$ cat config.mk
export PLATFORM = asap7
export DESIGN_NAME = seg7_scan_driver
export DESIGN_NICKNAME = d
export VERILOG_FILES = /design/src/rtl/seg7_scan_driver.sv
export SDC_FILE = /design/constraint.sdc
export NUM_CORES = 1
export LEC_CHECK = 0
export BUFFER_PORTS_ARGS = -buffer_cell BUFx4_ASAP7_75t_R
export CAP_MARGIN = 20
export CORE_MARGIN = 1
export CORE_UTILIZATION = 42
export CORNER = WC
export CTS_BUF_LIST = BUFx4_ASAP7_75t_R
export DETAILED_ROUTE_END_ITERATION = 10
export PLACE_DENSITY = 0.62
export SETUP_SLACK_MARGIN = 5.0
export SLEW_MARGIN = 25
export SYNTH_ARGS = -nofsm -noshare
export SYNTH_HDL_FRONTEND = slang
export SYNTH_SLANG_ARGS = --single-unit
$ cat constraint.sdc
# times in ps, capacitances in fF
create_clock -name clk -period 432 [get_ports clk]
set_input_delay 21.6 -clock clk [delete_from_list [all_inputs] [get_ports clk]]
set_output_delay 21.6 -clock clk [all_outputs]
set_load 5 [all_outputs]
$ cat src/rtl/seg7_scan_driver.sv
// Multiplexed N-digit 7-segment driver: shadow/display pair, hex glyphs, LZ blanking, scan.
// Latency: pins are registered and lag internal (cnt, idx, display) state by one cycle.
// Backpressure: none; load is a fire-and-forget strobe, the shadow always accepts it.
//
// Ports:
//   clk, rst_n   : clock, synchronous active-low reset
//   load         : strobe, captures data_in/dp_in into the shadow register
//   data_in      : 4*NUM_DIGITS nibbles, digit 0 is rightmost
//   dp_in        : decimal point request per digit
//   blank_lz     : suppress leading zeros
//   enable       : 0 = dark and scan frozen
//   seg_out      : {g,f,e,d,c,b,a}
//   dp_out       : decimal point segment
//   dig_sel      : one-hot digit enable
//   frame_tick   : one-cycle pulse at each frame wrap
module seg7_scan_driver #(
  parameter int NUM_DIGITS  = 4,
  parameter int SCAN_DIV    = 50000,
  parameter int BLANK_CYC   = 16,
  parameter int HEX_EN      = 1,
  parameter int SEG_ACT_LOW = 0,
  parameter int DIG_ACT_LOW = 0
) (
  input  logic                    clk,
  input  logic                    rst_n,
  input  logic                    load,
  input  logic [4*NUM_DIGITS-1:0] data_in,
  input  logic [NUM_DIGITS-1:0]   dp_in,
  input  logic                    blank_lz,
  input  logic                    enable,
  output logic [6:0]              seg_out,
  output logic                    dp_out,
  output logic [NUM_DIGITS-1:0]   dig_sel,
  output logic                    frame_tick
);

  localparam int CW = $clog2(SCAN_DIV);
  localparam int IW = (NUM_DIGITS > 1) ? $clog2(NUM_DIGITS) : 1;
  localparam logic [CW-1:0] CNT_LAST  = CW'(SCAN_DIV - 1);
  localparam logic [CW-1:0] CNT_BLANK = CW'(BLANK_CYC);
  localparam logic [IW-1:0] IDX_LAST  = IW'(NUM_DIGITS - 1);

  logic [CW-1:0]           cnt_q, cnt_d;
  logic [IW-1:0]           idx_q, idx_d;
  logic [4*NUM_DIGITS-1:0] shadow_dat_q, shadow_dat_d;
  logic [NUM_DIGITS-1:0]   shadow_dp_q, shadow_dp_d;
  logic [4*NUM_DIGITS-1:0] disp_dat_q, disp_dat_d;
  logic [NUM_DIGITS-1:0]   disp_dp_q, disp_dp_d;
  logic [6:0]              seg_q, seg_d;
  logic                    dp_q, dp_d;
  logic [NUM_DIGITS-1:0]   dig_q, dig_d;
  logic                    tick_q, tick_d;

  logic                    slot_end;
  logic                    frame_wrap;
  logic                    lit;
  logic [3:0]              cur_nib;
  logic                    cur_dp;
  logic [NUM_DIGITS-1:0]   lz_mask;
  logic                    upper_zero;

  function automatic logic [6:0] glyph(input logic [3:0] code);
    logic [6:0] g;
    case (code)
      4'h0: g = 7'b0111111;
      4'h1: g = 7'b0000110;
      4'h2: g = 7'b1011011;
      4'h3: g = 7'b1001111;
      4'h4: g = 7'b1100110;
      4'h5: g = 7'b1101101;
      4'h6: g = 7'b1111101;
      4'h7: g = 7'b0000111;
      4'h8: g = 7'b1111111;
      4'h9: g = 7'b1101111;
      4'hA: g = 7'b1110111;
      4'hB: g = 7'b1111100;
      4'hC: g = 7'b0111001;
      4'hD: g = 7'b1011110;
      4'hE: g = 7'b1111001;
      default: g = 7'b1110001;
    endcase
    if (HEX_EN == 0 && code > 4'd9) g = 7'b0000000;
    return g;
  endfunction

  // Leading-zero mask: digit k is blanked when it and every digit above it
  // are zero. Digit 0 is always shown so an all-zero value reads "0".
  always_comb begin
    lz_mask    = '0;
    upper_zero = 1'b1;
    for (int k = NUM_DIGITS - 1; k >= 0; k--) begin
      upper_zero = upper_zero && (disp_dat_q[4*k +: 4] == 4'h0);
      lz_mask[k] = upper_zero && (k != 0);
    end
  end

  always_comb begin
    cur_nib = 4'h0;
    cur_dp  = 1'b0;
    for (int k = 0; k < NUM_DIGITS; k++) begin
      if (idx_q == IW'(k)) begin
        cur_nib = disp_dat_q[4*k +: 4];
        cur_dp  = disp_dp_q[k];
      end
    end
  end

  always_comb begin
    slot_end   = (cnt_q == CNT_LAST);
    frame_wrap = enable && slot_end && (idx_q == IDX_LAST);
    lit        = enable && (cnt_q >= CNT_BLANK);

    cnt_d        = cnt_q;
    idx_d        = idx_q;
    disp_dat_d   = disp_dat_q;
    disp_dp_d    = disp_dp_q;
    shadow_dat_d = shadow_dat_q;
    shadow_dp_d  = shadow_dp_q;

    if (enable) begin
      if (slot_end) begin
        cnt_d = '0;
        idx_d = (idx_q == IDX_LAST) ? '0 : idx_q + 1'b1;
      end else begin
        cnt_d = cnt_q + 1'b1;
      end
    end

    // Display copies the shadow as it was before this edge, so a load on the
    // wrap edge itself lands one frame later and a frame never tears.
    if (frame_wrap) begin
      disp_dat_d = shadow_dat_q;
      disp_dp_d  = shadow_dp_q;
    end
    if (load) begin
      shadow_dat_d = data_in;
      shadow_dp_d  = dp_in;
    end

    dig_d  = '0;
    seg_d  = 7'b0000000;
    dp_d   = 1'b0;
    tick_d = frame_wrap;
    if (lit) begin
      for (int k = 0; k < NUM_DIGITS; k++) dig_d[k] = (idx_q == IW'(k));
      dp_d = cur_dp;
      if (!(blank_lz && lz_mask[idx_q])) seg_d = glyph(cur_nib);
    end
  end

  always_ff @(posedge clk) begin
    if (!rst_n) begin
      cnt_q        <= '0;
      idx_q        <= '0;
      shadow_dat_q <= '0;
      shadow_dp_q  <= '0;
      disp_dat_q   <= '0;
      disp_dp_q    <= '0;
      seg_q        <= '0;
      dp_q         <= 1'b0;
      dig_q        <= '0;
      tick_q       <= 1'b0;
    end else begin
      cnt_q        <= cnt_d;
      idx_q        <= idx_d;
      shadow_dat_q <= shadow_dat_d;
      shadow_dp_q  <= shadow_dp_d;
      disp_dat_q   <= disp_dat_d;
      disp_dp_q    <= disp_dp_d;
      seg_q        <= seg_d;
      dp_q         <= dp_d;
      dig_q        <= dig_d;
      tick_q       <= tick_d;
    end
  end

  // Polarity is applied after the flops so internal state stays active-high.
  assign seg_out    = (SEG_ACT_LOW != 0) ? ~seg_q : seg_q;
  assign dp_out     = (SEG_ACT_LOW != 0) ? ~dp_q  : dp_q;
  assign dig_sel    = (DIG_ACT_LOW != 0) ? ~dig_q : dig_q;
  assign frame_tick = tick_q;

endmodule

# After elaboration in Yosys (flattened, before gate mapping)
# Memories as Yosys holds them, arrays and structs flattened. A register that Yosys moved wholly into a read port is not among the register bits.
# Cells that the tools add are included.
[word_totals]
wordCells = 45
output_inout_bits = 13
memories = 1
ram_bits = 0
latchBits = 0
mem_bits_ro = 112
in_bits = 25
ff_bits = 64
[memory_table]
columns = ["name", "depth", "width", "read_ports", "rd_clocked_by_memory_dff", "wr", "line", "text"]
rows = [
  ["(no name shown)", 16, 7, 1, 1, 0, "64", "case (code)"],
]
[op_classes]
n_lt_le_gt_ge = 2
reduce_logical = 13
n_mul = 0
bitwise = 2
div = 0
n_eq_ne = 4
shift = 0
mux = 12
addsub = 2
[op_table]
columns = ["op", "count"]
rows = [
  ["$add 16x1->16 const B", 1],
  ["$eq 16x16->1 const B", 1],
  ["$ge 16x5->1 const B", 1],
  ["$mux 16", 1],
  ["$mux 4", 4],
  ["$logic_not 4->1", 3],
  ["$logic_and 1x1->1", 6],
  ["$mux 1", 5],
  ["$eq 2x2->1 const B", 2],
  ["$reduce_and 2->1", 2],
  ["$lt 2x3->1 const B", 1],
  ["$reduce_or 3->1", 1],
  ["$add 2x1->2 const B", 1],
  ["$bmux 1 s2", 1],
  ["$eq 2x1->1 const B", 1],
  ["$logic_not 2->1", 1],
  ["$mux 2", 1],
  ["$not 1->1", 2],
]

# Longest topological paths before layout
[depth]
ltp_word = 7
depth_mapped = 8
ltp_nobuf = 5

# Least setup slack after synthesis
# Ideal clock, no wire load.
[synth_timing]
kind = "register -> register"
from = "register cnt_q[1]"
to = "register disp_dat_q[0]"
stages_incl_launch_ff = 8
required_ps = 402.2
synth_period_minus_slack_ps = 456.9
path_slack_ps = -24.9
t_arrival_ps = 427.1
setup_ps = 29.8
n_path_buf = 2
path_cell_list = "DFFHQNx1 -> OR2x2 -> OR3x1 -> OR5x1 -> BUFx3 -> OR3x1 -> BUFx6f -> OAI22x1"
[synth_between]
elab_chain_cells = 3
[synth_lines]
columns = ["item", "line", "text"]
rows = [
  ["start, declared", "43", "logic [CW-1:0] cnt_q, cnt_d;"],
  ["start signal, assigned", "164", "cnt_q <= cnt_d;"],
  ["$eq 16x16->1", "109", "slot_end = (cnt_q == CNT_LAST);"],
  ["$logic_and 1x1->1 (2 in a row)", "110", "frame_wrap = enable && slot_end && (idx_q == IDX_LAST);"],
  ["end signal, assigned", "168", "disp_dat_q <= disp_dat_d;"],
  ["end, declared", "47", "logic [4*NUM_DIGITS-1:0] disp_dat_q, disp_dat_d;"],
]
# Every way passes these cells.
# A chain may end at the register's enable or synchronous reset.

# Worst setup path after layout
[layout_timing]
from = "register cnt_q[4]"
to = "register cnt_q[13]"
[layout_between]
elab_chain_cells = 2
word_cells_on_any_way = 3
classes_between = "1 x add/sub; 1 x eq/ne; 1 x mux"
[layout_lines]
columns = ["item", "line", "text"]
rows = [
  ["$add 16x1->16 or $eq 16x16->1 (tied branches)", "125, 109", ""],
  ["$mux 16 (*)", "121", "if (slot_end) begin"],
]
# Mark *: on every way between the ends. The rest lies on a longest branch, timed or not.

==> reports/summary.txt <==
post-route clock skew - 7.00 ps
unrepaired setup endpoints after global routing - yes
filler instances - 565
Final Net Count - 423
core box area - 113 µm²
layout overhead on the synthesized area - 17.7%
final critical path time including I/O delays and setup - 423 ps
Avg WL per Cell - 1.63 µm
count of yosys warnings during synthesis - 1
Yosys cell types - 27
antenna diode instance count - 0
synthesized area per cell - 0.142 µm²
fraction of final layout cells with drive strength greater than 1 - 47.4%
startpoint of the worst hold path - enable
die span in x - 12.7 µm
tightest slew margin relative to the limit - 68.4%
post-route setup TNS - 0 ps
global-route congestion overflow total - 0
max-cap check violation count - 0
DR DRC count - 0
power density cells - 4800 mW/mm²
leading area contributor after synthesis - DFFHQNx1
final antenna-violating net count - 0
critical path required time - 503 ps
area of the die - 162 µm²
leakage - 767 nW
total via count after detailed routing - 3095
cell area after placement - 53.3 µm²
number of synthesized register bits - 71
Final period util - 97.8%
crit start category - flop
worst hold path type - in -> reg
DR vias/cell - 6.43
clock tree from TritonCTS - built
sequential share of power - 58.1%
Synth area leaders - DFFHQNx1 (43%), OA211x2 (8.2%), OAI22x1 (6.0%), NAND2x1 (6.0%), BUFx2 (5.9%)
final hold slack - 9.57 ps
largest net degree at the start of global routing - 37
VDD IR-drop max - 1870 µV
sequential-to-total area share from yosys stat - 42.7%
first drt pass iteration count - 3
Switch Pwr - 69.3 µW
die span in y - 12.7 µm
share of power burned in the clock network - 34.4%
share of flip-flops with an asynchronous set or reset - 0%
leading cell types by count after synthesis - DFFHQNx1 (71), BUFx2 (39), OA211x2 (34)
placed wire-length estimate - 569 µm
number of standard-cell rows in the floorplan - 39
switching part of the total power - 25.3%
drt total wl - 784 µm
count of buffers from port buffering - 37
min setup slack post-route - 9.34 ps
number of ports placed on the die boundary - 38
number of clock sinks - 71
instance count after placement with tap cells included - 438
synthesized net count - 366
post-synthesis instance area - 48.4 µm²
status - complete, no violations
Worst-Skew Late Latency - 92 ps
count of final max-slew check failures - 0
PnR Total Power - 274 µW
worst-case clock buffer depth - 2
utilization after layout - 50.6%
CTS H-tree lvls - 3
category of the critical setup timing path - reg -> reg
number of hold violations in the final report - 0
top-count cell post-synth - DFFHQNx1
peak clock frequency supported by timing - 2370 MHz
post-CTS clock slew at the launch and capture registers of the worst setup and hold paths - 37 ps
all-layer global routing usage - 6.17%
clock buffers created by TritonCTS - 9
Int Power - 204 µW
data arrival time of the critical path - 494 ps
effective utilization at floorplan - 43.0%
Synth Instances - 341
final setup violation count - 0
Comb pwr share - 7.5%
final non-filler cell area - 57.0 µm²
CP endpoint kind - flop
drt initial violations - 140
RePlAce Congestion - 0.520
Tightest Pin Transition - 101 ps
most frequently used flop master after synthesis - DFFHQNx1
crit path from - cnt_q[4]
library cell used as clock root buffer - BUFx4
area share of the largest cell type after synthesis - 42.7%
worst reg2reg startpoint - cnt_q[4]
post-route non-filler standard cell count - 481
crit path max fanout - 4
vias in the first global route - 2895
Setup Slack @ Placement - 2.98 ps
first-pass GRT wire length - 1330 µm
## critical path, cell delays in order (launching register included)
cell and delay (ps):
DFFHQNx1 97, OR2x2 43, OR5x1 85, OR5x1 91, XOR2x2 58, AND2x2 28
## cells in the final DEF (no fill, tap or decap)
master	netlist	layout
AND2x2	18	18
INVx4	1	3
INVx3	0	2
INVx2	0	2
BUFx2	39	44
OR2x2	6	6
BUFx3	4	3
AO22x1	1	1
DFFHQNx1	71	71
AND3x1	15	15
NOR2x1	2	2
BUFx4	0	46
AOI21x1	2	2
NAND2x1	33	33
XNOR2x2	2	2
OAI22x1	20	20
OR3x1	9	9
BUFx6f	2	7
OR5x1	6	6
OA21x2	7	7
INVx5	0	2
AND4x1	3	3
XOR2x2	5	5
INVx1	24	23
OAI21x1	9	9
AOI211x1	7	7
AO211x2	9	9
OA221x2	1	1
OR4x1	8	8
AND5x1	3	3
OA211x2	34	34
## logic make-up after synthesis
group / count (synthesis) / synth area share (%)
flops: 71 / 42.7
simple gates: 103 / 19.5
compound gates: 90 / 25.9
xor+xnor: 7 / 2.32
buf+inv: 70 / 9.54
## what timing repair did
action / 4_1_cts / 5_1_grt
endpoints found under the hold margin: 25 / 0
resized for setup: 2 / 6
setup endpoints to repair: 7 / 23
pin swaps: 0 / 8
cloned: 0 / 1
hold buffers: 21 / 0
setup buffers: 1 / 4
## per-layer routing
metal	GRT usage, %	vias to the layer above	wire, µm
M1	-	1306	-
M2	15.2	1655	355
M3	10.9	109	362
M4	2.32	25	46
M5	2.07	0	20
M6	0	0	0
M7	0	-	0
## power groups by stage
stage               logic, mW  registers [mW]  clock network (mW)
floorplan              0.0146           0.165                   0
global placement       0.0175           0.165                   0
detailed placement     0.0176           0.165                   0
CTS                    0.0202           0.159              0.0958
global route           0.0218           0.159               0.101
finish                 0.0206           0.159              0.0942
## final timing paths
check / to / slack (ps) / depth (start not counted)
max: cnt_q[13] / 9 / 5
min: cnt_q[1] / 10 / 4
max reg2reg: cnt_q[13] / 9 / 5
min reg2reg: disp_dat_q[0] / 73 / 1
## state kept, by name, indices dropped and copies added, names as in the netlist
signal        cells
cnt_q            16
disp_dat_q       16
shadow_dat_q     16
seg_out           7
dig_sel           4
disp_dp_q         4
shadow_dp_q       4
idx_q             2
dp_out            1
frame_tick        1
## cell type report
class	instances	area [µm²]	share of cell area, %
Clock buffer	9	0.919	1.61
Clock inverter	7	0.583	1.02
Inverter	25	1.15	2.02
Multi-Input combinational cell	200	23.1	40.6
Sequential cell	71	20.7	36.3
Tap cell	78	2.27	3.99
Timing Repair Buffer	91	8.27	14.5
No activity file was read; power rests on OpenSTA's default activity.
